$ cat src/rtl/v_issue_ctrl_pkg.sv
// Shared definitions for the vector issue controller: opcode and funct3
// constants, the SEW encoding, the issue-slot state enum and the vl helper.
package rvvLitePkg;

  // Major opcodes recognised by the issue stage
  localparam logic [6:0] OPC_VARITH = 7'h57;
  localparam logic [6:0] OPC_VLOAD  = 7'h07;
  localparam logic [6:0] OPC_VSTORE = 7'h27;

  // funct3 that marks a configuration instruction inside OPC_VARITH
  localparam logic [2:0] F3_VCFG = 3'd7;

  // Element width encoding carried on req_sew and the sew output
  typedef enum logic [1:0] {
    SEW_8  = 2'd0,
    SEW_16 = 2'd1,
    SEW_32 = 2'd2,
    SEW_64 = 2'd3
  } sew_e;

  // One-entry issue slot
  typedef enum logic {
    ST_EMPTY = 1'b0,
    ST_HELD  = 1'b1
  } issue_state_e;

  // Number of elements that fit in one vector register at the given SEW
  function automatic logic [63:0] vlmax_calc(input int unsigned vlen,
                                             input logic [1:0] sew_code);
    return 64'(vlen) >> (32'd3 + 32'(sew_code));
  endfunction

  // New vl for a configuration instruction: either the full register
  // (rs1=x0, rd!=x0 form) or the requested length clipped to vlmax
  function automatic logic [63:0] vl_calc(input logic [63:0] avl,
                                          input logic        avl_max,
                                          input logic [1:0]  sew_code,
                                          input int unsigned vlen);
    logic [63:0] vlmax;
    vlmax = vlmax_calc(vlen, sew_code);
    if (avl_max) begin
      return vlmax;
    end
    return (avl < vlmax) ? avl : vlmax;
  endfunction

endpackage

$ cat src/rtl/v_issue_ctrl.sv
// Vector issue controller: holds one decoded instruction in a single-entry
// slot, releases it to the execution units when they are free and a
// response credit is available, and maintains the architectural vl/sew.
//
// state    | meaning
// ---------+-------------------------------------------------------------
// ST_EMPTY | no instruction held; a new request is always accepted
// ST_HELD  | a legal vector instruction is presented on instr_valid/is_*
//
// Illegal opcodes are accepted and dropped without ever occupying the slot;
// they only raise a one-cycle illegal pulse.
module v_issue_ctrl
  import rvvLitePkg::*;
#(
  parameter int DATA_WIDTH      = 32,
  parameter int VL_BITS         = 11,
  parameter int VLEN            = 1024,
  parameter int MAX_OUTSTANDING = 32
) (
  input  logic                  clk,
  input  logic                  rst,

  input  logic                  req_valid,
  output logic                  req_ready,
  input  logic [6:0]            req_opcode,
  input  logic [2:0]            req_funct3,
  input  logic [DATA_WIDTH-1:0] req_avl,
  input  logic                  req_avl_max,
  input  logic [1:0]            req_sew,

  output logic                  instr_valid,
  output logic                  is_vcfg,
  output logic                  is_valu,
  output logic                  is_vload,
  output logic                  is_vstore,
  output logic                  stall,

  input  logic                  exec_busy,
  input  logic                  resp_valid,

  output logic [VL_BITS-1:0]    vl,
  output logic [1:0]            sew,
  output logic                  illegal,
  output logic                  idle
);

  localparam int CW = $clog2(MAX_OUTSTANDING + 1);
  localparam logic [CW-1:0] CREDITS_FULL = CW'(MAX_OUTSTANDING);
  localparam logic [CW-1:0] CREDIT_ONE   = CW'(1);

  issue_state_e          state;
  logic [CW-1:0]         credits;

  logic [DATA_WIDTH-1:0] slot_avl;
  logic                  slot_avl_max;
  logic [1:0]            slot_sew;

  logic                  dec_vcfg;
  logic                  dec_valu;
  logic                  dec_vload;
  logic                  dec_vstore;
  logic                  dec_legal;

  logic                  credits_zero;
  logic                  fire;
  logic                  accept;
  logic [VL_BITS-1:0]    vl_next;

  // Decode of the incoming request; exactly one class is set for legal ones
  always_comb begin
    dec_vcfg   = (req_opcode == OPC_VARITH) && (req_funct3 == F3_VCFG);
    dec_valu   = (req_opcode == OPC_VARITH) && (req_funct3 != F3_VCFG);
    dec_vload  = (req_opcode == OPC_VLOAD);
    dec_vstore = (req_opcode == OPC_VSTORE);
    dec_legal  = dec_vcfg | dec_valu | dec_vload | dec_vstore;
  end

  // Handshake and release conditions; a fire frees the slot in the same
  // cycle so a new request can be taken back-to-back
  always_comb begin
    credits_zero = (credits == '0);
    instr_valid  = (state == ST_HELD);
    stall        = instr_valid & (exec_busy | credits_zero);
    fire         = instr_valid & ~stall;
    req_ready    = (state == ST_EMPTY) | fire;
    accept       = req_valid & req_ready;
    idle         = (state == ST_EMPTY) & (credits == CREDITS_FULL);
  end

  // Configuration result computed from the held slot, applied only on fire
  always_comb begin
    vl_next = VL_BITS'(vl_calc(64'(slot_avl), slot_avl_max, slot_sew, VLEN));
  end

  // Issue-slot FSM with registered class flags and illegal pulse; the slot
  // only changes on accept, which cannot happen while stalled
  always_ff @(posedge clk) begin
    if (rst) begin
      state        <= ST_EMPTY;
      is_vcfg      <= 1'b0;
      is_valu      <= 1'b0;
      is_vload     <= 1'b0;
      is_vstore    <= 1'b0;
      illegal      <= 1'b0;
      slot_avl     <= '0;
      slot_avl_max <= 1'b0;
      slot_sew     <= '0;
    end else begin
      illegal <= accept & ~dec_legal;
      if (accept && dec_legal) begin
        state        <= ST_HELD;
        is_vcfg      <= dec_vcfg;
        is_valu      <= dec_valu;
        is_vload     <= dec_vload;
        is_vstore    <= dec_vstore;
        slot_avl     <= req_avl;
        slot_avl_max <= req_avl_max;
        slot_sew     <= req_sew;
      end else if (fire) begin
        state     <= ST_EMPTY;
        is_vcfg   <= 1'b0;
        is_valu   <= 1'b0;
        is_vload  <= 1'b0;
        is_vstore <= 1'b0;
      end
    end
  end

  // Response credits: one consumed per fire, one returned per response;
  // a response arriving at full credits is dropped
  always_ff @(posedge clk) begin
    if (rst) begin
      credits <= CREDITS_FULL;
    end else if (fire && !resp_valid) begin
      credits <= credits - CREDIT_ONE;
    end else if (resp_valid && !fire && (credits != CREDITS_FULL)) begin
      credits <= credits + CREDIT_ONE;
    end
  end

  // Architectural vl/sew, updated only when a configuration instruction fires
  always_ff @(posedge clk) begin
    if (rst) begin
      vl  <= '0;
      sew <= '0;
    end else if (fire && is_vcfg) begin
      vl  <= vl_next;
      sew <= slot_sew;
    end
  end

endmodule
$ cat config.mk
export PLATFORM = ihp-sg13g2
export DESIGN_NAME = v_issue_ctrl
export DESIGN_NICKNAME = d
export VERILOG_FILES = /design/src/rtl/v_issue_ctrl_pkg.sv /design/src/rtl/v_issue_ctrl.sv
export SDC_FILE = /design/constraint.sdc
export NUM_CORES = 1
export LEC_CHECK = 0
export ABC_CLOCK_PERIOD_IN_PS = 1500
export BUFFER_PORTS_ARGS = -buffer_cell sg13g2_buf_1
export CORE_MARGIN = 20
export CORE_UTILIZATION = 45
export CTS_BUF_LIST = sg13g2_buf_4
export CTS_CLUSTER_DIAMETER = 120
export DETAILED_ROUTE_END_ITERATION = 10
export HOLD_SLACK_MARGIN = 0.1
export PLACE_DENSITY = 0.65
export SETUP_SLACK_MARGIN = 0.3
export SLEW_MARGIN = 20
export SYNTH_ARGS = -nofsm -noshare
export SYNTH_HDL_FRONTEND = slang
export SYNTH_SLANG_ARGS = --single-unit
$ cat constraint.sdc
create_clock -name clk -period 1.5 [get_ports clk]
set_input_delay 0.225 -clock clk [delete_from_list [all_inputs] [get_ports clk]]
set_output_delay 0.225 -clock clk [all_outputs]
set_load 0.02 [all_outputs]
==> reports/metrics.csv, run 1 <==
metric;value;unit
Die Y;152;µm
die span in x;152;µm
Fmax;0.774;GHz
Metal2 Use GR;0.174;
num ports;72;
worst path arrival time;1.07;ns
Static Leakage;322;nW
via count;2494;
core footprint;11800;µm²
Fin Clk Skew;0.00663;ns
initial antenna violation count;0;
Fin. Hold Viols;0;
Setup CP Type;flip-flop to output pin;
Pre-antenna DRT Iters;4;
drt total wl;10400;µm
WHS;0.141;ns
# placed instances;454;
FF-to-FF path depth;7;
Site Rows;28;
Clock transition at path regs;0.04;ns
CP startpoint kind;flip-flop;
post-synthesis sequential area ratio;0.492;
Tapcells;0;
Metal2 Wirelength;6260;µm
Simple-Gate Fraction of Synth Area;0.251;
Metal3 WL;4000;µm
CP endpoint kind;output pin;
mux cell area share after synthesis;0.134;
Hold Path Class;primary input to flip-flop;
Port-buffer cells;68;
clock root buffer master;buf_4;
Power per Cell Area;423;nW/µm²
CTS sink count;57;
Metal3 GRT Util;0.0875;
Compound-Gate Fraction of Synth Area;0.0604;
Die Area;23200;µm²
hold_sp;req_funct3[2];
Slew @ Worst Pin;0.198;ns
crit path time final;1.29;ns
syn_area_per_cell;17.6;µm²
Iteration-0 DRC Markers;131;
pins over their fanout limit;1;
GRT Util Overall;0.0628;
grt peak-use layer;Metal2;
GP Congestion;0.509;
combinational family with the most area after synthesis;simple AND/OR/NAND/NOR gates;
H-tree depth;4;
DP HPWL;8240;µm
Detail Route Antenna Nets;0;
Hold Path Sink;is_vcfg;
largest net degree at the start of global routing;17;
# nets final;540;
Yosys cell types;33;
Metal4 Usage GRT;0.000588;
Setup violations, final;0;
xor and xnor area share after synthesis;0.00256;
Peak VDD IR;0.00486;V
max-cap viol count;0;
WP data required;1.27;ns
violated checks;max-fanout violations;
status;finished, violations left;
vias in the first global route;2606;
global-route wire length before repair;16400;µm
Rel. slew slack;0.921;
#FFs+latches synth;57;
Syn Std Cell Area;5670;µm²
RSZ-0062 raised after global routing;yes;
vias per cell;5.04;
crit share post-route;0.861;
reg-to-reg startpoint;credits[2];
Metal4 routed WL;129;µm
starting density of the core;0.479;
fin. max-slew vios;0;
WHS Path Cells;3;
total congestion overflow;0;
reg-to-reg endpoint;credits[3];
Non-Filler Instances;495;
Syn-to-layout area delta;26.1;%
Post-Syn Instances;323;
synth warn;1;
latest clock arrival within the worst-skew pair;0.28;ns
drt drc;0;
Antenna Diode Count;0;
WL per Instance;21.0;µm
crit path max fanout;4;
Reg2Reg Setup Slack;0.26;ns
CTS Buffer Depth;2;
CTS tree;built;
Power Total;3.02;mW
cts bufs inserted;17;
Final TNS setup;0;ns
proportion of layout cells with a drive suffix above 1;0.107;
## cells in the final DEF (no fill, tap or decap), types with 6 or more instances in the layout
cell	instances
buf_1	96
nor2b_1	71
tiehi	57
dfrbpq_1	52
mux2_1	42
buf_4	19
nand2_1	17
inv_1	16
a21oi_1	16
nor2_1	15
o21ai_1	10
nand3_1	9
nand3b_1	8
buf_8	8
buf_2	7
nand4_1	6
## stage by stage
step / instance area (µm²) / setup slack, ns / util
3_3_place_gp: 6540 / 0.156 / 0.553
3_5_place_dp: 6540 / 0.107 / 0.553
6_report: 7160 / 0.208 / 0.605
2_1_floorplan: 6100 / 0.263 / -
5_1_grt: 7160 / 0.124 / 0.605
4_1_cts: 7070 / 0.166 / 0.598
## critical path, cell delays in order (launching register included)
cell      delay, ns
dfrbpq_2       0.20
nor4_2         0.21
a21o_2         0.17
nand2_2        0.08
buf_2          0.12
## cell type report
type                       count  area, µm²
clock buffer                  17        247
clock inverter                 7       38.1
timing repair buffer         113        978
inverter                      10       56.2
sequential                    57       2800
multi-input combinational    231       2600
fill                         662       4680
tie                           60        435
## synthesized netlist by cell type (all sizes together)
library cell | number | area, µm²
nand4 | 6 | 65.3
nand2 | 18 | 134
or3 | 1 | 12.7
nor2 | 15 | 109
or2 | 1 | 9.07
nor3 | 5 | 52.6
dfrbpq | 57 | 2790
nor2b | 71 | 644
or4 | 2 | 29.0
nand3b | 8 | 102
nand2b | 5 | 45.4
tielo | 1 | 7.26
nor4 | 8 | 98.0
a21oi | 21 | 196
xor2 | 1 | 14.5
inv | 10 | 54.4
mux2 | 42 | 762
buf | 23 | 267
a221oi | 2 | 29.0
and3 | 2 | 25.4
nand3 | 9 | 81.6
and2 | 2 | 18.1
o21ai | 10 | 90.7
tiehi | 1 | 7.26
a21o | 2 | 27.2
## flip-flops by register name, indices dropped and copies added, names as in the netlist, 2 cells and up
signal    cells
slot_avl     32
sew           2
credits       6
slot_sew      2
vl            8
## how the worst max path moves through the flow
stage	start	to	slack, ns	cells after the start
6_report	credits[2]	req_ready	0.21	4
3_3_place_gp	req_opcode[3]	slot_avl[11]	0.16	7
2_1_floorplan	credits[1]	slot_avl[15]	0.26	8
4_1_cts	credits[3]	req_ready	0.17	4
3_5_place_dp	req_opcode[3]	slot_avl[30]	0.11	7
5_1_grt	credits[2]	req_ready	0.12	4
## power by group
group          total (mW)  switching [mW]  internal, mW
logic               0.163          0.0856        0.0771
registers            2.06         0.00259          2.06
clock network       0.801           0.376         0.425
total                3.02           0.464          2.56
## routing by layer
layer,vias up,part of all wire
Metal5,-,0
Metal4,0,0.012
Metal3,24,0.38
Metal2,1055,0.60
Metal1,1415,-
## kinds of logic (layout without fill, tap and decap cells)
kind of cell    after synthesis  after routing
flops                        57             57
other cells                   2             60
buf+inv                      33            147
simple gates                153            153
xor+xnor                      1              1
mux                          42             42
compound gates               35             35
## timing repair
item	4_1_cts	5_1_grt
gates resized for setup	27	6
hold buffers	0	0
pin swaps	9	11
setup buffers	11	6
endpoints found under the setup margin	55	58
Note: power is estimated with default switching activity, not from simulation.
==> run 2, diff against run 1 <==
- ABC_CLOCK_PERIOD_IN_PS: 1500 -> 1510
- clock period: 1.5 -> 1.51 ns (I/O delays scaled with it)
==> run 2 against run 1 <==
Against the previous run:
- the flow still finishes with violations (max-fanout violations)
- final cell count decreased by 0.40%
- clock power about the same
- global-route usage unchanged
- register-to-register slack got worse by 0.04 ns
- sequential power about the same
- clock skew increased by 0.0012 ns
- combinational power about the same
- via count increased by 0.28%
- worst hold slack got worse by 0.018 ns
- non-clock buffer count decreased by 2
- worst setup slack improved by 0.013 ns
- final area increased by 0.28%
- critical endpoint is now credits[5]
- largest cell class unchanged
- largest power group unchanged
- highest routed layer is now Metal5
==> reports/metrics.csv, run 2 (synthesized netlist as in run 1, its figures left out) <==
metric;value;unit;change
drt total wl;10400;µm;+0.31%
via count;2501;;+0.28%
cell area after layout;7180;µm²;+0.28%
# placed instances;457;;+0.66%
CTS Buffer Depth;2;;unchanged
Die Y;152;µm;unchanged
Reg2Reg Setup Slack;0.22;ns;-0.04 ns
most frequent cells in the layout;buf_1, nor2b_1, tiehi, dfrbpq_1, mux2_1;;
WP data required;1.68;ns;+0.41 ns
vias per cell;5.07;;+0.69%
Non-Filler Instances;493;;-0.40%
Syn-to-layout area delta;26.5;%;
status;finished, violations left;;
Iteration-0 DRC Markers;129;;-1.5%
Slew @ Worst Pin;0.187;ns;-0.0110 ns
reg-to-reg endpoint;credits[5];;
violated checks;max-fanout violations;;
Die Area;23200;µm²;unchanged
Final TNS setup;0;ns;unchanged
worst slack, placed;0.0896;ns;-0.0177 ns
WHS Path Cells;3;;unchanged
Post-Place Cell Area;6570;µm²;+0.47%
Port-buffer cells;68;;unchanged
H-tree depth;4;;unchanged
DP HPWL;8040;µm;-2.4%
Metal4 routed WL;169;µm;+31%
die span in x;152;µm;unchanged
Setup violations, final;0;;unchanged
Hold Path Class;primary input to flip-flop;;
Power Total;3.01;mW;-0.48%
total congestion overflow;0;;unchanged
largest net degree at the start of global routing;17;;unchanged
Pre-antenna DRT Iters;4;;unchanged
CP startpoint kind;flip-flop;;
worst path arrival time;1.46;ns;+0.39 ns
Largest Register;slot_avl;;
Fin. Hold Viols;0;;unchanged
hold_sp;req_funct3[2];;
Antenna Diode Count;0;;unchanged
Clock transition at path regs;0.04;ns;about the same
Static Leakage;317;nW;-1.6%
Top Registers;slot_avl x32, vl x8, credits x6;;
Site Rows;28;;unchanged
FF-to-FF path depth;7;;unchanged
latest clock arrival within the worst-skew pair;0.28;ns;about the same
Metal2 Wirelength;6160;µm;-1.5%
max-cap viol count;0;;unchanged
# nets final;538;;-0.37%
WL per Instance;21.1;µm;+0.72%
vias in the first global route;2609;;+0.12%
crit path time final;1.29;ns;
Fin Clk Skew;0.00786;ns;+0.00123 ns
clock root buffer master;buf_4;;
commonest non-fill, non-tap cell in the layout;buf_1;;
CTS Hold Bufs;0;;unchanged
RSZ-0062 raised after global routing;yes;;
CTS tree;built;;
CTS sink count;57;;unchanged
GP Congestion;0.509;;about the same
Peak VDD IR;0.00337;V;-31%
GRT Util Overall;0.0628;;unchanged
Fmax;0.776;GHz;
DR top layer;Metal5;;
crit share post-route;0.853;;
Rel. slew slack;0.925;;+0.00439
CP endpoint kind;flip-flop;;
Metal3 WL;4080;µm;+2.0%
drt drc;0;;unchanged
fin. max-slew vios;0;;unchanged
starting density of the core;0.479;;unchanged
Tapcells;0;;unchanged
Detail Route Antenna Nets;0;;unchanged
Power per Cell Area;419;nW/µm²;-0.76%
Largest register FFs;32;;unchanged
Hold Path Sink;is_vcfg;;
global-route wire length before repair;16300;µm;-0.39%
proportion of layout cells with a drive suffix above 1;0.122;;+0.0146
core footprint;11800;µm²;unchanged
FILL cells;680;;+2.7%
Setup CP Type;flip-flop to flip-flop;;
pins over their fanout limit;1;;unchanged
Final WS setup;0.221;ns;+0.0132 ns
crit path max fanout;7;;+3
reg-to-reg startpoint;credits[2];;
cts bufs inserted;17;;unchanged
initial antenna violation count;0;;unchanged
num ports;72;;unchanged
[run 2: cell types whose count changed in the layout (fill, tap and decap cells not counted), sizes merged]
| cell | change |
|---|---|
| buf | -2 |
[run 2: cell type report]
type / count / area (µm²) / area share
sequential: 57 / 2810 / 0.391
timing repair buffer: 111 / 951 / 0.132
multi-input combinational: 231 / 2640 / 0.368
clock inverter: 7 / 38.1 / 0.00531
tie: 60 / 435 / 0.0607
clock buffer: 17 / 247 / 0.0344
inverter: 10 / 56.2 / 0.00784
[run 2: timing repair]
| item | in CTS | in global routing |
|---|---|---|
| setup endpoints to repair | 54 | 54 |
| setup buffers | 9 | 3 |
| gates resized for setup | 23 | 15 |
| pin swaps | 5 | 10 |
[run 2: critical path, stage by stage, from the launching register on]
cell and delay [ns]:
dfrbpq_2 0.19, nor4_2 0.19, nand2b_1 0.15, buf_2 0.11, a221oi_1 0.15, buf_2 0.18
a21oi_1 0.06, mux2_1 0.14
[run 2: power by group]
| part | switching (mW) | internal, mW |
|---|---|---|
| Combinational | 0.0857 | 0.0771 |
| Sequential | 0.00253 | 2.04 |
| Clock | 0.377 | 0.422 |
| Total | 0.466 | 2.54 |
[run 2: worst max-delay path by stage]
stage,from,end,slack [ns],cells past startpoint
2_1_floorplan,credits[1],slot_avl[15],0.27,8
3_3_place_gp,req_opcode[3],slot_avl[11],0.14,7
3_5_place_dp,req_opcode[3],slot_avl[13],0.09,7
4_1_cts,credits[3],req_ready,0.22,4
5_1_grt,credits[2],stall,0.17,5
6_report,credits[2],credits[5],0.22,7
[run 2: metal layers]
layer / track usage / vias up
Metal2: 0.169 / 1046
Metal1: - / 1413
Metal3: 0.0908 / 40
Metal4: 0.000588 / 2
Metal5: 0 / -
[run 2: stage by stage]
stage	hold WS [ns]	util
4_1_cts	0.110	0.598
5_1_grt	0.101	0.606
2_1_floorplan	0.280	-
3_3_place_gp	0.283	0.555
6_report	0.123	0.606
3_5_place_dp	0.287	0.555
==> run 3, diff against run 2 <==
- ABC_CLOCK_PERIOD_IN_PS: 1510 -> unset
- CORE_UTILIZATION: 45 -> 61
- PLACE_DENSITY: 0.65 -> 0.85
==> run 3 against run 2 <==
Against the previous run:
- worst setup slack worse by 0.0050 ns
- critical path depth is 3 lower
- routed wire length is 2.7% higher
- the run still ends with max-fanout violations unresolved
- die area is 20% lower
- sequential power hardly changed
- global-route usage is 1.8 points higher
- maximum frequency is 0.39% lower
- critical path type is now flip-flop to output pin
- sequential cell count stayed put
- largest power group unchanged
==> reports/metrics.csv, run 3 (synthesized netlist as in run 1, its figures left out) <==
metric;value;unit;change
Syn-to-layout area delta;29.6;%;
grt peak-use layer;Metal2;;
Peak VDD IR;0.00226;V;-33%
die span in x;136;µm;-10%
WP data required;1.28;ns;-0.40 ns
vias in the first global route;2637;;+1.1%
Net Sw Power;0.469;mW;+0.68%
Fin Clk Skew;0.00601;ns;-0.00185 ns
Pre-antenna DRT Iters;4;;unchanged
Comb pwr share;0.056;;+0.002
num ports;72;;unchanged
violated checks;max-fanout violations;;
Antenna Diode Count;0;;unchanged
clock root buffer master;buf_4;;
Setup violations, final;0;;unchanged
Detail Route Antenna Nets;0;;unchanged
Metal4 Usage GRT;0.00154;;+0.000951
Final TNS setup;0;ns;unchanged
Hold Path Class;primary input to flip-flop;;
Flop pwr share;0.678;;-0.002
# placed instances;456;;-0.22%
Non-Filler Instances;499;;+1.2%
Post-Place Cell Area;6660;µm²;+1.2%
max-cap viol count;0;;unchanged
Power per Cell Area;410;nW/µm²;-2.2%
CTS Buffer Depth;2;;unchanged
WL per Instance;21.4;µm;+1.5%
Static Leakage;133;nW;-58%
Tapcells;0;;unchanged
FF-to-FF path depth;7;;unchanged
CTS tree;built;;
proportion of layout cells with a drive suffix above 1;0.112;;-0.00948
clock power share;0.265;;about the same
core footprint;8710;µm²;-26%
crit share post-route;0.857;;+0.00330
Clock transition at path regs;0.04;ns;about the same
Worst Setup SP;credits[0];;
DP HPWL;7930;µm;-1.3%
most frequent cells in the layout;buf_1, nor2b_1, tiehi, dfrbpq_1, mux2_1;;
pins over their fanout limit;1;;unchanged
Site Rows;24;;-14%
Reg2Reg Setup Slack;0.22;ns;about the same
Slew @ Worst Pin;0.222;ns;+0.0344 ns
# nets final;544;;+1.1%
internal power;2.55;mW;+0.17%
largest net degree at the start of global routing;17;;unchanged
switch share;0.155;;+0.000675
latest clock arrival within the worst-skew pair;0.28;ns;about the same
Top Registers;slot_avl x32, vl x8, credits x6;;
H-tree depth;4;;unchanged
CTS sink count;57;;unchanged
Metal2 Use GR;0.213;;+0.0439
GRT Util Overall;0.0805;;+0.0177
Iteration-0 DRC Markers;188;;+46%
crit path max fanout;4;;-3
vias per cell;5.16;;+1.6%
Port-buffer cells;68;;unchanged
total congestion overflow;0;;unchanged
drt drc;0;;unchanged
Fin. Hold Viols;0;;unchanged
worst path arrival time;1.07;ns;-0.39 ns
CP startpoint kind;flip-flop;;
Die Y;136;µm;-10%
starting density of the core;0.651;;+0.172
Die Area;18600;µm²;-20%
CP endpoint kind;output pin;;
Setup CP Type;flip-flop to output pin;;
global-route wire length before repair;16400;µm;+0.39%
Rel. slew slack;0.912;;-0.0137
initial antenna violation count;0;;unchanged
Fmax;0.773;GHz;-0.39%
CTS Hold Bufs;0;;unchanged
reg-to-reg startpoint;credits[0];;
crit path time final;1.29;ns;+0.00498 ns
Hold Path Sink;is_vcfg;;
via count;2573;;+2.9%
hold_sp;req_funct3[2];;
status;finished, violations left;;
drt total wl;10700;µm;+2.7%
Largest register FFs;32;;unchanged
WHS Path Cells;3;;unchanged
FILL cells;328;;-52%
GP Congestion;0.506;;-0.51%
Metal3 GRT Util;0.119;;+0.0280
Core Util, Final;0.844;;+0.238
fin. max-slew vios;0;;unchanged
cts bufs inserted;17;;unchanged
commonest non-fill, non-tap cell in the layout;buf_1;;
cell area after layout;7350;µm²;+2.5%
RSZ-0062 raised after global routing;yes;;
Largest Register;slot_avl;;
reg-to-reg endpoint;credits[5];;
run 3: changes by cell type in the layout (fill, tap and decap cells not counted), sizes merged:
cell / change
buf: +6
run 3: worst max-delay path, cell delays in order, from the launching register on:
cell,delay [ns]
dfrbpq_2,0.19
nor4_2,0.22
a21o_2,0.17
nand2_2,0.08
buf_2,0.12
run 3: stage by stage:
step                      setup WS [ns]  power (mW)  hold WS [ns]
final                             0.217        3.02         0.139
after global routing              0.115        3.11         0.116
after CTS                         0.209        3.02         0.119
after detailed placement          0.105        2.22         0.287
after global placement            0.159        2.22         0.280
after floorplan                   0.273        2.17         0.280
run 3: power by group through the flow:
| stage | combinational [mW] | sequential (mW) | clock [mW] |
|---|---|---|---|
| 6_report | 0.170 | 2.05 | 0.800 |
| 5_1_grt | 0.187 | 2.04 | 0.875 |
| 4_1_cts | 0.163 | 2.05 | 0.808 |
| 3_5_place_dp | 0.151 | 2.07 | 0 |
| 3_3_place_gp | 0.148 | 2.07 | 0 |
| 2_1_floorplan | 0.0981 | 2.07 | 0 |
run 3: area by class of cell:
cell class,count,area [µm²],share of cell area
Tie cell,60,435,0.0592
Inverter,10,56.2,0.00765
Timing Repair Buffer,117,1180,0.161
Clock buffer,17,247,0.0336
Multi-Input combinational cell,231,2590,0.353
Clock inverter,7,38.1,0.00518
Sequential cell,57,2800,0.381
run 3: worst max-delay path by stage:
stage              endpoint
2_1_floorplan  slot_avl[15]
3_3_place_gp    slot_avl[0]
3_5_place_dp    slot_avl[0]
4_1_cts           req_ready
5_1_grt               stall
6_report          req_ready
run 3: repair_timing:
item                                    CTS  global route
endpoints found under the hold margin     0             0
endpoints found under the setup margin   52            55
setup buffers                            17             2
pin swaps                                 4             4
resized for setup                        18            12
run 3: layer usage:
metal   share of wire  vias up  routed length (µm)
Metal3           0.39       59                4200
Metal5              0        -                   0
Metal4          0.025        0                 265
Metal1              -     1426                   -
Metal2           0.58     1088                6240
